This run uses the IHP SG13G2 PDK with a modified .lib file. The gates' delay, capacitance and power values were changed, so the results differ from those of the original IHP SG13G2. The other PDK files (.lef, .gds, wire RC) are unchanged.

### config.mk
export PLATFORM = ihp-sg13g2
export DESIGN_NAME = hazard_ctrl
export DESIGN_NICKNAME = d
export VERILOG_FILES = /design/src/rtl/hazard_ctrl.sv
export SDC_FILE = /design/constraint.sdc
export NUM_CORES = 1
export LEC_CHECK = 0
export ABC_AREA = 0
export BUFFER_PORTS_ARGS = -buffer_cell sg13g2_buf_2
export CAP_MARGIN = 40
export CORE_MARGIN = 35
export CORE_UTILIZATION = 40
export DETAILED_ROUTE_END_ITERATION = 16
export LIB_FILES = /design/modified/sg13g2_stdcell_typ_1p20V_25C.lib
export PLACE_DENSITY = 0.68
export SLEW_MARGIN = 40
export SYNTH_ARGS = -nofsm -noshare
export SYNTH_HDL_FRONTEND = slang
export SYNTH_SLANG_ARGS = --single-unit
### constraint.sdc
create_clock -name clk -period 0.9 [get_ports clk]
set_input_delay 0.045 -clock clk [delete_from_list [all_inputs] [get_ports clk]]
set_output_delay 0.045 -clock clk [all_outputs]
set_load 0.005 [all_outputs]
### src/rtl/hazard_ctrl.sv
// Pipeline hazard controller: load-use bubbles, taken-branch squash and memory-busy freeze.
// Controls are combinational from registered state plus current inputs; stall_cnt saturates.
module hazard_ctrl #(
  parameter int unsigned LOAD_BUBBLES = 1,
  parameter int unsigned FLUSH_CYCLES = 1,
  parameter int unsigned CNT_W        = 16
) (
  input  logic             clk,
  input  logic             rst,
  input  logic             idex_mread,
  input  logic [4:0]       idex_rt,
  input  logic [4:0]       ifid_rs,
  input  logic [4:0]       ifid_rt,
  input  logic             ifid_use_rt,
  input  logic             branch_taken,
  input  logic             mem_busy,
  output logic             pc_write,
  output logic             ifid_write,
  output logic             ifid_flush,
  output logic             idex_write,
  output logic             idex_flush,
  output logic [CNT_W-1:0] stall_cnt
);

  localparam int unsigned CW       = 3;
  localparam logic [CW-1:0] LB_INIT = CW'(LOAD_BUBBLES - 1);
  localparam logic [CW-1:0] FL_INIT = CW'(FLUSH_CYCLES - 1);
  localparam bit          LB_MULTI = (LOAD_BUBBLES > 1);
  localparam bit          FL_MULTI = (FLUSH_CYCLES > 1);

  typedef enum logic [1:0] {S_RUN, S_LSTALL, S_FLUSH, S_MEM_WAIT} state_t;
  typedef enum logic [1:0] {A_NONE, A_HOLD, A_FLUSH, A_BUBBLE} act_t;

  state_t        state, state_nxt;
  logic [CW-1:0] cnt, cnt_nxt;
  act_t          act;
  logic          load_use;

  assign load_use = idex_mread && (idex_rt != 5'd0) &&
                    ((idex_rt == ifid_rs) || (ifid_use_rt && (idex_rt == ifid_rt)));

  always_ff @(posedge clk) begin
    if (rst) begin
      state <= S_RUN;
      cnt   <= '0;
    end else begin
      state <= state_nxt;
      cnt   <= cnt_nxt;
    end
  end

  // Event priority: mem_busy > branch_taken > load_use; MEM_WAIT re-evaluates as RUN once released.
  always_comb begin
    state_nxt = state;
    cnt_nxt   = cnt;
    act       = A_NONE;
    if (mem_busy) begin
      act       = A_HOLD;
      state_nxt = S_MEM_WAIT;
    end else if (branch_taken && (state != S_FLUSH)) begin
      act = A_FLUSH;
      if (FL_MULTI) begin
        state_nxt = S_FLUSH;
        cnt_nxt   = FL_INIT;
      end else begin
        state_nxt = S_RUN;
      end
    end else begin
      case (state)
        S_LSTALL: begin
          act     = A_BUBBLE;
          cnt_nxt = cnt - CW'(1);
          if (cnt == CW'(1)) state_nxt = S_RUN;
        end
        S_FLUSH: begin
          act     = A_FLUSH;
          cnt_nxt = cnt - CW'(1);
          if (cnt == CW'(1)) state_nxt = S_RUN;
        end
        default: begin
          state_nxt = S_RUN;
          if (load_use) begin
            act = A_BUBBLE;
            if (LB_MULTI) begin
              state_nxt = S_LSTALL;
              cnt_nxt   = LB_INIT;
            end
          end
        end
      endcase
    end
  end

  // Flushes never clear the matching write enable; the consumer ignores it.
  always_comb begin
    pc_write   = 1'b1;
    ifid_write = 1'b1;
    ifid_flush = 1'b0;
    idex_write = 1'b1;
    idex_flush = 1'b0;
    if (!rst) begin
      case (act)
        A_HOLD: begin
          pc_write   = 1'b0;
          ifid_write = 1'b0;
          idex_write = 1'b0;
        end
        A_FLUSH: begin
          ifid_flush = 1'b1;
          idex_flush = 1'b1;
        end
        A_BUBBLE: begin
          pc_write   = 1'b0;
          ifid_write = 1'b0;
          idex_flush = 1'b1;
        end
        default: ;
      endcase
    end
  end

  always_ff @(posedge clk) begin
    if (rst) begin
      stall_cnt <= '0;
    end else if (!pc_write && (stall_cnt != {CNT_W{1'b1}})) begin
      stall_cnt <= stall_cnt + CNT_W'(1);
    end
  end

endmodule
### ihp-sg13g2_excerpts/config.mk
# From ihp-sg13g2/config.mk (excerpt)
# The design's config.mk overrides what is set with ?=.
export DONT_USE_CELLS += \
sg13g2_lgcp_1 \
sg13g2_sighold \
sg13g2_slgcp_1 \
sg13g2_dfrbp_2
export IO_PLACER_V ?= Metal2
export IO_PLACER_H ?= Metal3
export MIN_ROUTING_LAYER    ?= Metal2
export MAX_ROUTING_LAYER    ?= Metal5
### ihp-sg13g2_excerpts/tech.lef
# From ihp-sg13g2/lef/sg13g2_tech.lef (excerpt)
LAYER Metal2
  TYPE ROUTING ;
  DIRECTION VERTICAL ;
  PITCH 0.48 ;
  WIDTH 0.20 ;
END Metal2
LAYER Metal3
  TYPE ROUTING ;
  DIRECTION HORIZONTAL ;
  PITCH 0.42 ;
  WIDTH 0.20 ;
END Metal3
LAYER Metal4
  TYPE ROUTING ;
  DIRECTION VERTICAL ;
  PITCH 0.48 ;
  WIDTH 0.20 ;
END Metal4
LAYER Metal5
  TYPE ROUTING ;
  DIRECTION HORIZONTAL ;
  PITCH 0.42 ;
  WIDTH 0.20 ;
END Metal5
# From ihp-sg13g2/lef/sg13g2_stdcell.lef (excerpt)
SITE CoreSite
  CLASS CORE ;
  SIZE 0.48 BY 3.78 ;
END CoreSite
### ihp-sg13g2_excerpts/setRC.tcl
# From ihp-sg13g2/setRC.tcl (excerpt)
# kohm/um and pF/um, for estimates until the routed wires are extracted.
set_layer_rc -layer Metal2 -resistance 2.53519E-03 -capacitance 1.69121E-04
set_layer_rc -layer Metal3 -resistance 1.54329E-03 -capacitance 1.82832E-04
set_layer_rc -layer Metal4 -resistance 6.31424E-04 -capacitance 1.66454E-04
set_layer_rc -layer Metal5 -resistance 6.84051E-04 -capacitance 8.57431E-05
set_wire_rc -signal -resistance 2.07259E-03 -capacitance 1.73072E-04
set_wire_rc -clock -resistance 2.48603E-03 -capacitance 1.44812E-04
### ihp-sg13g2_excerpts/modified/cells.lib
/* Modified .lib (not the original IHP SG13G2 values) */
/* Excerpt of the modified library that the flow read. It holds, for a selection of cell families,
   the type with the most instances after synthesis of run 1. It also covers part of the worst setup
   path after synthesis of run 1. Some of that path's arcs have their delay table, with only the
   index points near the path's slews and loads. Where several tables fit an arc's edges, the
   slowest sets its delay; tables that set no delay on this path are left out. Further tables are
   examples, with their first few index points only. Other cells, attributes and tables are omitted.
   */
/* /design/modified/sg13g2_stdcell_typ_1p20V_25C.lib (modified) */
library (sg13g2_stdcell_typ_1p20V_25C) {
  delay_model : table_lookup;
  capacitive_load_unit (1,pf);
  leakage_power_unit : "1pW";
  time_unit : "1ns";
  voltage_unit : "1V";
  input_threshold_pct_fall : 50;
  input_threshold_pct_rise : 50;
  nom_voltage : 1.2;
  output_threshold_pct_fall : 50;
  output_threshold_pct_rise : 50;
  slew_lower_threshold_pct_fall : 20;
  slew_lower_threshold_pct_rise : 20;
  slew_upper_threshold_pct_fall : 80;
  slew_upper_threshold_pct_rise : 80;
  power_lut_template (POWER_7x7ds1) {
    variable_1 : input_transition_time;
    variable_2 : total_output_net_capacitance;
  }
  lu_table_template (TIMING_DELAY_7x7ds1) {
    variable_1 : input_net_transition;
    variable_2 : total_output_net_capacitance;
  }
  power_lut_template (passive_POWER_7x1ds1) {
    variable_1 : input_transition_time;
  }
  cell (sg13g2_a21oi_1) {
    area : 9.072;
    cell_leakage_power : 261.008;
    pin (Y) {
      direction : "output";
      function : "!((A1*A2)+B1)";
      max_capacitance : 0.3;
      timing () {
        related_pin : "A1";
        timing_sense : negative_unate;
        timing_type : combinational;
        cell_rise (TIMING_DELAY_7x7ds1) {
          index_1 ("0.0186, 0.0966");
          index_2 ("0.001, 0.0234, 0.039");
          values ( \
            "0.0347135, 0.13224, 0.198865", \
            "0.0537594, 0.15626, 0.223198" \
          );
        }
      }
    }
    pin (A1) {
      direction : "input";
      capacitance : 0.00232072;
    }
    pin (A2) {
      direction : "input";
      capacitance : 0.00234811;
    }
    pin (B1) {
      direction : "input";
      capacitance : 0.00221628;
    }
  }
  cell (sg13g2_and4_1) {
    area : 14.5152;
    cell_leakage_power : 341.795;
    pin (X) {
      direction : "output";
      function : "(A*B*C*D)";
      max_capacitance : 0.3;
      timing () {
        related_pin : "B";
        timing_sense : positive_unate;
        timing_type : combinational;
        cell_rise (TIMING_DELAY_7x7ds1) {
          index_1 ("0.0186, 0.0966, 0.174");
          index_2 ("0.001, 0.0234");
          values ( \
            "0.10717, 0.177069", \
            "0.131919, 0.202058", \
            "0.15167, 0.223037" \
          );
        }
      }
    }
    pin (A) {
      direction : "input";
      capacitance : 0.00187212;
    }
    pin (B) {
      direction : "input";
      capacitance : 0.00197167;
    }
    pin (C) {
      direction : "input";
      capacitance : 0.00196804;
    }
    pin (D) {
      direction : "input";
      capacitance : 0.00197433;
    }
  }
  cell (sg13g2_buf_1) {
    area : 7.2576;
    cell_leakage_power : 140.103;
    pin (X) {
      direction : "output";
      function : "A";
      max_capacitance : 0.3;
      timing () {
        related_pin : "A";
        timing_sense : positive_unate;
        timing_type : combinational;
        cell_rise (TIMING_DELAY_7x7ds1) {
          index_1 ("0.0186, 0.0966, 0.174");
          index_2 ("0.001, 0.0234");
          values ( \
            "0.0377727, 0.0876394", \
            "0.0630605, 0.113413", \
            "0.0788789, 0.129792" \
          );
        }
      }
    }
    pin (A) {
      direction : "input";
      capacitance : 0.00203705;
    }
  }
  cell (sg13g2_dfrbpq_1) {
    area : 48.9888;
    cell_leakage_power : 1010.82;
    pin (Q) {
      direction : "output";
      function : "IQ";
      max_capacitance : 0.3;
      timing () {
        related_pin : "CLK";
        timing_sense : non_unate;
        timing_type : rising_edge;
        cell_rise (TIMING_DELAY_7x7ds1) {
          index_1 ("0.0186, 0.0966, 0.174");
          index_2 ("0.001, 0.0234");
          values ( \
            "0.106292, 0.150658", \
            "0.13184, 0.176597", \
            "0.149295, 0.19397" \
          );
        }
      }
    }
    pin (CLK) {
      direction : "input";
      capacitance : 0.00279738;
      internal_power () {
        rise_power (passive_POWER_7x1ds1) {
          index_1 ("0.0186, 0.0966");
          values ( \
            "0.0145818, 0.0140719" \
          );
        }
      }
    }
    pin (D) {
      direction : "input";
      capacitance : 0.00143382;
    }
    pin (RESET_B) {
      direction : "input";
      capacitance : 0.00513753;
    }
    ff (IQ,IQN) {
      clear : "RESET_B'";
      clocked_on : "CLK";
      next_state : "D";
    }
  }
  cell (sg13g2_inv_1) {
    area : 5.4432;
    cell_leakage_power : 97.0249;
    pin (Y) {
      direction : "output";
      function : "!(A)";
      max_capacitance : 0.3;
      timing () {
        related_pin : "A";
        timing_sense : negative_unate;
        timing_type : combinational;
        cell_rise (TIMING_DELAY_7x7ds1) {
          index_1 ("0.0186, 0.0966");
          index_2 ("0.001, 0.0234, 0.039");
          values ( \
            "0.0232381, 0.0959335, 0.144795", \
            "0.0450117, 0.143938, 0.194746" \
          );
        }
      }
    }
    pin (A) {
      direction : "input";
      capacitance : 0.00249468;
    }
  }
  cell (sg13g2_mux2_1) {
    area : 18.144;
    cell_leakage_power : 443.41;
    pin (X) {
      direction : "output";
      function : "(!S*A0)+(S*A1)";
      max_capacitance : 0.3;
      timing () {
        related_pin : "S";
        timing_sense : negative_unate;
        timing_type : combinational;
        when : "(A0 * !A1)";
        cell_fall (TIMING_DELAY_7x7ds1) {
          index_1 ("0.0186, 0.0966");
          index_2 ("0.001, 0.0234");
          values ( \
            "0.178803, 0.264042", \
            "0.22187, 0.307016" \
          );
        }
      }
      internal_power () {
        related_pin : "S";
        rise_power (POWER_7x7ds1) {
          index_1 ("0.0186, 0.0966");
          index_2 ("0.001, 0.0234");
          values ( \
            "0.0108014, 0.0112543", \
            "0.0106927, 0.0111226" \
          );
        }
      }
    }
    pin (A0) {
      direction : "input";
      capacitance : 0.00239127;
    }
    pin (A1) {
      direction : "input";
      capacitance : 0.00248076;
    }
    pin (S) {
      direction : "input";
      capacitance : 0.00434327;
    }
  }
  cell (sg13g2_nand3_1) {
    area : 9.072;
    cell_leakage_power : 201.397;
    pin (Y) {
      direction : "output";
      function : "!(A*B*C)";
      max_capacitance : 0.3;
      internal_power () {
        related_pin : "C";
        rise_power (POWER_7x7ds1) {
          index_1 ("0.0186, 0.0966");
          index_2 ("0.001, 0.0234");
          values ( \
            "0.00249136, 0.00250398", \
            "0.00226645, 0.00239096" \
          );
        }
      }
    }
    pin (A) {
      direction : "input";
      capacitance : 0.00259179;
    }
    pin (B) {
      direction : "input";
      capacitance : 0.00270854;
    }
    pin (C) {
      direction : "input";
      capacitance : 0.00268125;
    }
  }
  cell (sg13g2_nand4_1) {
    area : 10.8864;
    pin (Y) {
      direction : "output";
      function : "!(A*B*C*D)";
      max_capacitance : 0.3;
      timing () {
        related_pin : "D";
        timing_sense : negative_unate;
        timing_type : combinational;
        cell_rise (TIMING_DELAY_7x7ds1) {
          index_1 ("0.0186, 0.0966, 0.174");
          index_2 ("0.001, 0.0234, 0.039");
          values ( \
            "0.0263161, 0.0770893, 0.111095", \
            "0.0520354, 0.110847, 0.145192", \
            "0.0674182, 0.138913, 0.176256" \
          );
        }
      }
    }
    pin (A) {
      direction : "input";
      capacitance : 0.00258393;
    }
    pin (B) {
      direction : "input";
      capacitance : 0.00270931;
    }
    pin (C) {
      direction : "input";
      capacitance : 0.00272616;
    }
    pin (D) {
      direction : "input";
      capacitance : 0.00269941;
    }
  }
  cell (sg13g2_nor2_1) {
    area : 7.2576;
    cell_leakage_power : 100.337;
    pin (Y) {
      direction : "output";
      function : "!(A+B)";
      max_capacitance : 0.3;
      timing () {
        related_pin : "A";
        timing_sense : negative_unate;
        timing_type : combinational;
        cell_rise (TIMING_DELAY_7x7ds1) {
          index_1 ("0.0186, 0.0966, 0.174");
          index_2 ("0.001, 0.0234, 0.039");
          values ( \
            "0.0318804, 0.131417, 0.199649", \
            "0.0498641, 0.15507, 0.223532", \
            "0.0596357, 0.175709, 0.245044" \
          );
        }
      }
    }
    pin (A) {
      direction : "input";
      capacitance : 0.00304068;
    }
    pin (B) {
      direction : "input";
      capacitance : 0.00291906;
    }
  }
  cell (sg13g2_o21ai_1) {
    area : 9.072;
    cell_leakage_power : 310.268;
    pin (Y) {
      direction : "output";
      function : "!((A1+A2)*B1)";
      max_capacitance : 0.3;
      timing () {
        related_pin : "A1";
        timing_sense : negative_unate;
        timing_type : combinational;
        cell_rise (TIMING_DELAY_7x7ds1) {
          index_1 ("0.0186, 0.0966, 0.174");
          index_2 ("0.001, 0.0234");
          values ( \
            "0.0601573, 0.201264", \
            "0.0858135, 0.230429", \
            "0.102496, 0.255389" \
          );
        }
      }
    }
    pin (A1) {
      direction : "input";
      capacitance : 0.0028321;
    }
    pin (A2) {
      direction : "input";
      capacitance : 0.0028061;
    }
    pin (B1) {
      direction : "input";
      capacitance : 0.00269609;
    }
  }
  cell (sg13g2_or2_1) {
    area : 9.072;
    cell_leakage_power : 145.917;
    pin (X) {
      direction : "output";
      function : "(A+B)";
      max_capacitance : 0.3;
      timing () {
        related_pin : "B";
        timing_sense : positive_unate;
        timing_type : combinational;
        cell_fall (TIMING_DELAY_7x7ds1) {
          index_1 ("0.0186, 0.0966, 0.174");
          index_2 ("0.001, 0.0234, 0.039");
          values ( \
            "0.0670927, 0.11762, 0.145588", \
            "0.0920221, 0.143224, 0.171446", \
            "0.109703, 0.162087, 0.19049" \
          );
        }
      }
    }
    pin (A) {
      direction : "input";
      capacitance : 0.00237;
    }
    pin (B) {
      direction : "input";
      capacitance : 0.00220524;
    }
  }
  cell (sg13g2_tiehi) {
    area : 7.2576;
    cell_leakage_power : 135.875;
    pin (L_HI) {
      direction : "output";
      function : "1";
    }
  }
  cell (sg13g2_xor2_1) {
    area : 14.5152;
    cell_leakage_power : 432.472;
    pin (X) {
      direction : "output";
      function : "(A^B)";
      max_capacitance : 0.3;
      timing () {
        related_pin : "A";
        timing_sense : non_unate;
        timing_type : combinational;
        cell_rise (TIMING_DELAY_7x7ds1) {
          index_1 ("0.0186, 0.0966, 0.174");
          index_2 ("0.001, 0.0234, 0.039");
          values ( \
            "0.0411083, 0.133467, 0.196723", \
            "0.0611377, 0.156637, 0.220099", \
            "0.073395, 0.176141, 0.240134" \
          );
        }
      }
    }
    pin (A) {
      direction : "input";
      capacitance : 0.00540055;
    }
    pin (B) {
      direction : "input";
      capacitance : 0.00482747;
    }
  }
}
# results with the modified .lib
* Use of the excerpt's cells after synthesis of run 1
** Cells by type
- dfrbpq_1 :: number 16, area 783.8 um2
- nand3_1 :: number 15, area 136.1 um2
- nor2_1 :: number 13, area 94.3 um2
- mux2_1 :: number 10, area 181.4 um2
- xor2_1 :: number 9, area 130.6 um2
- a21oi_1 :: number 8, area 72.6 um2
- inv_1 :: number 8, area 43.5 um2
- buf_1 :: number 7, area 50.8 um2
- nand4_1 :: number 5, area 54.4 um2
- and4_1 :: number 3, area 43.5 um2
- or2_1 :: number 2, area 18.1 um2
- o21ai_1 :: number 1, area 9.1 um2
- tiehi :: number 1, area 7.3 um2
- types not in the excerpt (12) :: number 36, area 370.1 um2
- total :: number 134, area 1995.8 um2

* Worst setup path after synthesis of run 1, arc by arc
OpenSTA, ideal clock, no wires.
** Launch
- Path kind :: reg-to-reg
- Clock arrival at the launching flip-flop :: 0.0000 ns
** Arcs
- dfrbpq_1 :: pins CLK -> Q, transitions rise -> rise, slew at the input 0.0000 ns, fanout 6, load 0.0171 pF, cell delay 0.1320 ns, arrival at the output 0.1320 ns
- and4_1 :: pins B -> X, transitions rise -> rise, slew at the input 0.0537 ns, fanout 1, load 0.0021 pF, cell delay 0.1216 ns, arrival at the output 0.2536 ns
- buf_1 :: pins A -> X, transitions rise -> rise, slew at the input 0.0299 ns, fanout 5, load 0.0132 pF, cell delay 0.0686 ns, arrival at the output 0.3223 ns
- nand4_1 :: pins B -> Y, transitions rise -> fall, slew at the input 0.0483 ns, fanout 3, load 0.0078 pF, cell delay 0.1049 ns, arrival at the output 0.4272 ns
- or2_1 :: pins B -> X, transitions fall -> fall, slew at the input 0.0966 ns, fanout 1, load 0.0020 pF, cell delay 0.0943 ns, arrival at the output 0.5215 ns
- buf_1 :: pins A -> X, transitions fall -> fall, slew at the input 0.0208 ns, fanout 7, load 0.0170 pF, cell delay 0.0706 ns, arrival at the output 0.5922 ns
- nand4_1 :: pins D -> Y, transitions fall -> rise, slew at the input 0.0464 ns, fanout 1, load 0.0044 pF, cell delay 0.0436 ns, arrival at the output 0.6357 ns
- mux2_1 :: pins S -> X, transitions rise -> fall, slew at the input 0.0383 ns, fanout 1, load 0.0014 pF, cell delay 0.1914 ns, arrival at the output 0.8271 ns
** End of the path
- Arrival :: 0.8271 ns
- Required time :: 0.8151 ns
- Slack :: -0.0120 ns

# results with the modified .lib
==> results of run 1 <==
[routing by layer]
layer	global-route usage (%)	vias to the layer above	share of wire, %
Metal5	0	-	0
Metal4	0	0	2.2
Metal3	6.57	22	51
Metal2	7.71	467	46
Metal1	-	614	-
[cell usage in the layout, fill, tap and decap left out, types with 2 or more instances in the layout]
cell type,synthesis,layout
buf_1,7,23
nand2b_1,3,3
a21oi_1,8,8
and2_1,3,3
inv_1,8,8
a21o_1,5,5
dfrbpq_1,16,16
mux2_1,10,10
nor3_1,4,3
buf_4,0,7
tiehi,1,16
buf_2,2,43
and4_1,3,2
nand3_1,15,15
nand4_1,5,5
nor2b_1,11,11
nor2_1,13,13
xor2_1,9,9
nand2_1,2,2
[worst paths after layout]
kind	from	endpoint	slack, ns	cells past startpoint
max	stall_cnt[3]	stall_cnt[1]	0.02	5
min reg2reg	stall_cnt[14]	stall_cnt[15]	0.23	2
min	rst	stall_cnt[15]	0.03	2
max reg2reg	stall_cnt[3]	stall_cnt[1]	0.02	5
[power groups by stage]
stage | registers [mW] | clock network [mW] | logic [mW]
CTS | 1.28 | 0.414 | 0.170
floorplan | 1.30 | 0 | 0.0763
detailed placement | 1.29 | 0 | 0.169
finish | 1.28 | 0.410 | 0.170
global placement | 1.29 | 0 | 0.163
global route | 1.28 | 0.447 | 0.187
[worst max-delay path, delay by kind of cell, from the launching register on]
| family | cells | cell delay (ns) |
|---|---|---|
| and+or+nand+nor | 4 | 0.48 |
| muxes | 1 | 0.20 |
| DFF | 1 | 0.12 |
[metrics by stage]
stage | instances | hold WS, ns | power (mW) | cell area (um2) | TNS (ns)
2_1_floorplan | 149 | 0.112 | 1.37 | 2110 | 0
3_3_place_gp | 205 | 0.163 | 1.46 | 2620 | 0
4_1_cts | 210 | 0.0255 | 1.87 | 2700 | 0
3_5_place_dp | 205 | 0.166 | 1.46 | 2620 | -0.144
5_1_grt | 214 | 0.0271 | 1.92 | 2730 | -0.253
6_report | 214 | 0.0279 | 1.86 | 2730 | 0
[cell usage after synthesis, drive strengths merged]
cell type	instances
dfrbpq	16
nand3	15
nor2	13
nor2b	11
mux2	10
buf	9
xor2	9
a21oi	8
inv	8
a21o	5
nand4	5
nor3	4
and2	3
and4	3
nand2b	3
and3	2
nand2	2
nor4	2
or2	2
a22oi	1
o21ai	1
tiehi	1
xnor2	1
[repair_timing]
item | 4_1_cts | 5_1_grt
gates resized for setup | 3 | 1
setup buffers | 0 | 4
endpoints found under the setup margin | 5 | 10
hold buffers | 0 | 0
pin swaps | 0 | 6
[cell type report]
cell class / instances / area [um2] / area share (%)
tie: 16 / 116 / 4.26
inverter: 8 / 43.5 / 1.60
sequential: 16 / 784 / 28.7
multi-input combinational: 100 / 1100 / 40.4
clock buffer: 5 / 72.6 / 2.66
timing repair buffer: 69 / 610 / 22.3
[logic make-up (layout without fill, tap and decap cells)]
| logic type | count (synthesis) | after routing |
|---|---|---|
| other cells | 1 | 16 |
| buf+inv | 17 | 82 |
| mux | 10 | 10 |
| flops | 16 | 16 |
| xor+xnor | 10 | 10 |
| simple gates | 65 | 65 |
| compound gates | 15 | 15 |
==> impl_results.md, run 1 <==
* Power Internal at 1.63 mW
* WP data arrival at around 0.93 ns
* Mapped cell area at 0.00200 mm2
* Post-synthesis instance total at 134
* First-pass GRT wire length at 7.64 mm
* Metal2 WL at 2.35 mm
* Synth top area cells: dfrbpq_1 (39%), mux2_1 (9.1%), nand3_1 (6.8%)
* Metal4 routed WL at ~110 um
* H-tree depth at 2
* Initial DRC Count at 39
* Chip width at 141 um
* Overall routing resource usage at between 3 and 4%
* CP max stage delay at approximately 0.2 ns
* GP Congestion at 0.584
* Pins over their fanout limit at 0
* Gr ovfl total at 0
* P&R area growth vs syn at 36.7%
* Worst Skew at ~0.0036 ns
* Synth area leader: dfrbpq_1
* Number of fillers in the final layout at 243
* Synth cell types at 25
* Top Registers: stall_cnt (16)
* Placeable Area at approximately 0.0045 mm2
* Well tap count at 0
* Final min period at 0.884 ns
* Clock share of power at between 20% and 30%
* Ant. Diodes at 0
* Max-slew violations at 0
* ANT nets after route at 0
* CTS Sinks at 16
* # IOs at 42
* Mux cell area share after synthesis at 9.09%
* Metal3 wire length at 2.60 mm
* Sequential share of the synthesized area at between 30% and 40%
* Leak pwr at 278 nW
* Startpoint Class: register
* Initial antenna violation count at 0
* Relative slew slack at between 90 and 100%
* Max FFs per register at 16
* Port Buf Inserts at around 40
* Std-Cell Rows at 17
* CP required at approximately 0.95 ns
* NetSw at 0.239 mW
* Setup CP Type: reg -> reg
* Final-report setup violation count at 0
* Starting Density at 44.0%
* Die Span Y at 141 um
* Part of the power in combinational logic at 9.1%
* CTS Root Cell: buf_4
* Clock transition at the registers of the reported paths at approximately 0.03 ns
* Vias/cell at between 5 and 6
* Layout net count at 237
* PwrDens at 683 mW/mm2
* Vias in the first global route at between 1k and 1.5k
* Mean post-synth cell area at 14.9 um2
* Worst-path fanout max at 6
* Pre-CTS setup slack at -0.0406 ns
* Outcome: finished, final reports clean
* WL final at 5.07 mm
* Num CTS Buffers at 5
* Simple-Gate Fraction of Synth Area at 30.5%
* Reg power frac at 68.9%
* Top cell type's share of synthesized area at 39.3%
* Hpwl dp at approximately 4.3 mm
* Drt pass-1 iters at 4
* Die ar. at 0.0198 mm2
* Synth Warn # at 1
* Largest reg by FF count: stall_cnt
* Max Freq at 1130 MHz
* Post-synthesis compound-gate area fraction at 7.82%
* Sw frac at 12.8%
* Fin worst setup slack at 0.0155 ns
* CP cell instances: and4_2, nand4_1, or2_2, nand3_1, mux2_1
* Pin count of the biggest net entering global routing at 9
* Share of layout cells above drive strength 1 at roughly a quarter
* Longest Clk Path Bufs at 2
* Xor/xnor cell area share of the yosys netlist at 7.27%
* Routed WL per cell at 23.7 um
* CTS tree: done
* Vias at 1,103
* DRC at 0
* Worst path slowest cell: mux2_1
* Peak supply drop at roughly 7400 uV
* Core Util, Final at ~60%
* Clock latency on the worst-skew pair at 0.14 ns
* Crit. End Element: register
* Max-cap violations at 0
* Final Hold Fails at 0
* Actual slew at the worst max-slew pin at approximately 0.11 ns
* Yosys reg bits at 16
* Hold Crit Class: in -> reg
* Largest family of logic cells by synthesized area: simple AND/OR/NAND/NOR gates
* Fin crit share at a little over nine tenths
* Unrepaired setup endpoints after global routing: yes
(Power assumes the default switching activity.)
==> run 2, diff against run 1 <==
- MAX_ROUTING_LAYER: unset -> Metal4
# results with the modified .lib
==> run 2 against run 1 <==
Design area is 0.53% higher. Wire length is 0.73% higher. Global-route usage increased by 1.4 points. Sequential share of layout area shrank 0.15 points. Fmax is 0.68% lower. Core utilization rose by 0.32 points. Highest routed layer unchanged. Register-to-register slack about the same. Clock power about the same. Final cell count up 0.93%. Critical path type unchanged. Largest cell class unchanged.
==> impl_results.md, run 2 (same netlist as run 1, synthesis figures left out) <==
* R2r endpoint: stall_cnt[1]
* H-tree depth at 2
* Placed cells at 205
* Longest Clk Path Bufs at 2
* WL final at 5.10 mm
* Final Hold Fails at 0
* Max-cap violations at 0
* Max-slew violations at 0
* Num CTS Buffers at 5
* Hold endpoint: stall_cnt[15]
* Overall routing resource usage at 4.92%
* Post-Layout Cell Count at 216
* Actual slew at the worst max-slew pin at 0.109 ns
* Unrepaired setup endpoints after global routing: yes
* Crit. End Element: register
* Relative slew slack at 95.6%
* GP Congestion at 0.731
* Max FFs per register at 16
* Worst min-delay path startpoint: rst
* Largest reg by FF count: stall_cnt
* Peak supply drop at around 7400 uV
* Vias at about 1.1k
* DR top layer: Metal4
* CTS Root Cell: buf_4
* Number of fillers in the final layout at 241
* Outcome: finished, final reports clean
* Clock transition at the registers of the reported paths at approximately 0.03 ns
* Worst Skew at ~0.0025 ns
* Hold Crit Class: in -> reg
* Drt pass-1 iters at 4
* First-pass GRT wire length at roughly 7.7 mm
* Final min period at slightly below 0.9 ns
* Leak pwr at 276 nW
* Chip width at 141 um
* Top Registers: stall_cnt (16)
* Std-Cell Rows at 17
* Port Buf Inserts at 41
* Worst Hold Depth at 2
* CTS Sinks at 16
* Pins over their fanout limit at 0
* Most common cell after layout, fill and taps aside: buf_2
* Vias in the first global route at 1,172
* Worst Reg-to-Reg Cells at 5
* Worst reg2reg setup slack at 0.01 ns
* P&R area growth vs syn at 37.5%
* Hpwl dp at 4.32 mm
* Worst path slowest cell: mux2_1
* Metal2 WL at about 2.4 mm
* Placeable Area at 0.00453 mm2
* Pin count of the biggest net entering global routing at 9
* Die ar. at 0.0198 mm2
* ANT nets after route at 0
* Pre-CTS setup slack at -0.0406 ns
* Initial DRC Count at 41
* Die Span Y at roughly 140 um
* Footprint of the multi-input gates at 0.00110 mm2
* Final-report setup violation count at 0
* Setup CP Type: reg -> reg
* Fin worst setup slack at 0.00950 ns
* Startpoint Class: register
* Layout net count at 239
* Routed WL per cell at approximately 24 um
* Gr ovfl total at 0
* Worst R2R Start: stall_cnt[0]
* CP cell instances: and4_2, nand4_1, or2_2, nand3_1, mux2_1
* Reg area at a little under 800 um2
* Initial antenna violation count at 0
* Metal4 routed WL at 87 um
* Starting Density at roughly 44%
* WP data arrival at 0.94 ns
* Well tap count at 0
* CP required at roughly 0.95 ns
* Commonest non-fill, non-tap cells in the layout: buf_2 (43), buf_1 (25), dfrbpq_1 (16), tiehi (16), nand3_1 (15)
* Worst-path fanout max at 6
* Metal3 wire length at 2.61 mm
* Vias/cell at 5.12
* Clock latency on the worst-skew pair at 0.13 ns
* Max Freq at 1120 MHz
* Fin crit share at 98.9%
* DRC at 0
* Ant. Diodes at 0
* # IOs at 42
* PwrDens at just under 700 mW/mm2
* Share of layout cells above drive strength 1 at 25.9%
* CTS tree: done
* CP max stage delay at 0.20 ns
## run 2: cell count changes in the layout (fill, tap and decap cells not counted), sizes merged
cell  before  now
buf       74   76
## run 2: how the worst max path moves through the flow
stage / endpoint / cells past startpoint / slack [ns] / startpoint
floorplan: stall_cnt[2] / 7 / 0.01 / stall_cnt[1]
global placement: stall_cnt[8] / 9 / 0.01 / idex_rt[1]
detailed placement: stall_cnt[13] / 9 / -0.04 / idex_rt[1]
finish: stall_cnt[1] / 5 / 0.01 / stall_cnt[0]
CTS: stall_cnt[2] / 5 / 0.01 / stall_cnt[2]
global route: stall_cnt[2] / 5 / -0.04 / stall_cnt[0]
## run 2: cell type report
cell class              count  area share (%)
repair buffers             71            22.8
flip-flops and latches     16            28.6
clock buffers               5            2.65
multi-input cells         100            40.2
tie cells                  16            4.23
inverters                   8            1.59
## run 2: critical path: cells and delay by family, from the launching register on
family,cells,cell delay [ns]
and+or+nand+nor,4,0.48
muxes,1,0.20
DFF,1,0.12
## run 2: report_power, final
part	internal [mW]	total (mW)	switching, mW
Combinational	0.0939	0.170	0.0762
Clock	0.248	0.408	0.159
Sequential	1.28	1.28	0.00175
Total	1.63	1.86	0.237
## run 2: timing repair
action / CTS / global route
pin swaps: 0 / 6
setup buffers: 0 / 6
setup endpoints to repair: 5 / 10
hold buffers: 0 / 0
gates cloned: 0 / 0
resized for setup: 3 / 1
## run 2: layer usage
layer	global-route usage (%)	up-vias
Metal5	-	-
Metal4	0	0
Metal3	6.57	16
Metal2	7.76	470
Metal1	-	620
## run 2: stage by stage
step           hold WS, ns  utilization, %  TNS [ns]  cell area [um2]  total power, mW
6_report            0.0292            60.5         0             2740             1.86
5_1_grt             0.0271            60.5    -0.274             2740             1.92
4_1_cts             0.0255            59.5         0             2700             1.87
3_5_place_dp         0.166            57.7    -0.144             2620             1.46
3_3_place_gp         0.163            57.7         0             2620             1.46
2_1_floorplan        0.112               -         0             2110             1.37
==> run 3, diff against run 2 <==
- GPL_TIMING_DRIVEN: unset -> 0
# results with the modified .lib
==> run 3 against run 2 <==
The run now ends with setup timing unresolved. Critical path depth grew 1. Total power grew 3.4%. Core utilization grew 4.8 points. Final cell count grew 3.7%. Register-to-register slack is essentially flat. Fmax shrank 1.6%. Global-route usage shrank 0.097 points.
==> impl_results.md, run 3 (same netlist as run 1, synthesis figures left out) <==
* Max FFs per register at 16
* CP cell instances: and4_1, buf_2, nand4_1, or2_2, nand3_1, mux2_1
* Setup CP Type: reg -> reg
* Setup TNS at -0.00755 ns
* Power Internal at 1.68 mW
* Die ar. at between 0.015 and 0.02 mm2
* Placeable Area at 0.00453 mm2
* Crit path max-delay family: simple AND/OR/NAND/NOR gates
* Hpwl dp at 4.22 mm
* CTS Sinks at 16
* Power Total at between 1.5 and 2 mW
* Pin count of the biggest net entering global routing at 9
* GP Congestion at 0.729
* Top Registers: stall_cnt (16)
* Ant. Diodes at 0
* Hold Crit Class: in -> reg
* NetSw at about 0.25 mW
* Routed WL per cell at 24.9 um
* Metal3 wire length at around 2.7 mm
* PwrDens at 650 mW/mm2
* Std-Cell Rows at 17
* CTS tree: done
* Fin area at 0.00296 mm2
* DP Area at 0.00251 mm2
* Pins over their fanout limit at 0
* P&R area growth vs syn at 48.4%
* Post-Layout Cell Count at 224
* Largest reg by FF count: stall_cnt
* Startpoint Class: register
* DR top layer: Metal4
* Commonest non-fill, non-tap cells in the layout: buf_2 (39), buf_1 (32), tiehi (16)
* WP data arrival at 0.96 ns
* Share of layout cells above drive strength 1 at 29.9%
* Chip width at 141 um
* CP required at 0.95 ns
* First-pass GRT wire length at 7.47 mm
* Vias in the first global route at 1,141
* Crit. End Element: register
* H-tree depth at 2
* Max Freq at 1100 MHz
* # IOs at 42
* Worst-path fanout max at 6
* Worst Reg-to-Reg Cells at 6
* Drt pass-1 iters at 4
* Initial DRC Count at 50
* Sw frac at between 10 and 15%
* Clock transition at the registers of the reported paths at 0.03 ns
* Relative slew slack at 94.8%
* Unrepaired setup endpoints after global routing: yes
* Worst reg2reg setup slack at -0.005 ns
* Hold endpoint: stall_cnt[13]
* Most common cell after layout, fill and taps aside: buf_2
* DRC at 0
* CTS Root Cell: buf_4
* Die Span Y at 141 um
* Well tap count at 0
* Clock share of power at 21.0%
* Fin worst setup slack at -0.00511 ns
* Num CTS Buffers at 5
* Core Util, Final at 65.3%
* Port Buf Inserts at 41
* Outcome: complete, but fails checks
* Max-cap violations at 0
* Gr ovfl total at 0
* Worst R2R Start: stall_cnt[0]
* Final-report setup violation count at 2
* Worst path slowest cell: mux2_1
* Worst Hold Depth at 3
* Clock latency on the worst-skew pair at around 0.13 ns
* Vias at 1,227
* Worst Skew at around 0.0026 ns
* Placed cells at 195
* Leak pwr at about 250 nW
* Vias/cell at approximately 5.5
* Layout net count at 247
* Starting Density at 44.0%
* Overall routing resource usage at 4.82%
* Worst min-delay path startpoint: rst
* WL final at 5.58 mm
* Fin crit share at 101%
* Actual slew at the worst max-slew pin at 0.130 ns
* Max-slew violations at 0
* Initial antenna violation count at 0
* Final Hold Fails at 0
* Part of the power in combinational logic at 12.0%
* Reg power frac at between 60% and 70%
* WP buf/inv at 1
* ANT nets after route at 0
* CP max stage delay at 0.20 ns
* Final min period at 0.905 ns
* Peak supply drop at about 5000 uV
* Longest Clk Path Bufs at 2
* Pre-CTS setup slack at -0.331 ns
* Number of fillers in the final layout at 231
* Worst hold slack at 0.142 ns
* Failing checks: setup timing
* Metal4 routed WL at 220 um
* Metal2 WL at roughly 2.7 mm
* R2r endpoint: stall_cnt[1]
## run 3: cell type report
class | instances | area [um2] | share of cell area (%)
multi-input combinational | 100 | 1130 | 38.1
sequential | 16 | 793 | 26.8
timing repair buffer | 73 | 724 | 24.4
tie | 16 | 116 | 3.92
buffer | 6 | 85.3 | 2.88
clock buffer | 5 | 72.6 | 2.45
inverter | 8 | 43.5 | 1.47
## run 3: per-layer routing
metal,up-vias,global-route usage [%]
Metal5,-,-
Metal4,0,0.0225
Metal3,39,6.59
Metal2,549,7.40
Metal1,639,-
## run 3: how the worst max path moves through the flow
stage / startpoint / endpoint / slack [ns] / cells past startpoint
after floorplan: stall_cnt[1] / stall_cnt[2] / 0.01 / 7
after global placement: idex_rt[4] / stall_cnt[13] / -0.13 / 8
after detailed placement: idex_rt[4] / stall_cnt[15] / -0.33 / 11
after CTS: ifid_rt[1] / pc_write / 0.0002 / 12
after global routing: stall_cnt[0] / stall_cnt[1] / -0.06 / 6
final: stall_cnt[0] / stall_cnt[1] / -0.005 / 6
## run 3: repair_timing
action,4_1_cts,5_1_grt
hold buffers,0,0
setup buffers,17,17
hold endpoints to repair,0,0
gates resized for setup,15,15
pin swaps,13,15
setup endpoints to repair,18,14
## run 3: power groups by stage
stage | clock network [mW] | logic (mW) | registers, mW
after CTS | 0.415 | 0.192 | 1.29
after floorplan | 0 | 0.0763 | 1.30
final | 0.405 | 0.231 | 1.29
after global placement | 0 | 0.144 | 1.30
after global routing | 0.437 | 0.247 | 1.29
after detailed placement | 0 | 0.157 | 1.30
## run 3: worst register-to-register path, delay by kind of cell, from the launching register on
family	cells	stage delay, ns
flip-flops	1	0.13
AND/OR/NAND/NOR	4	0.43
buffers and inverters	1	0.07
multiplexers	1	0.20
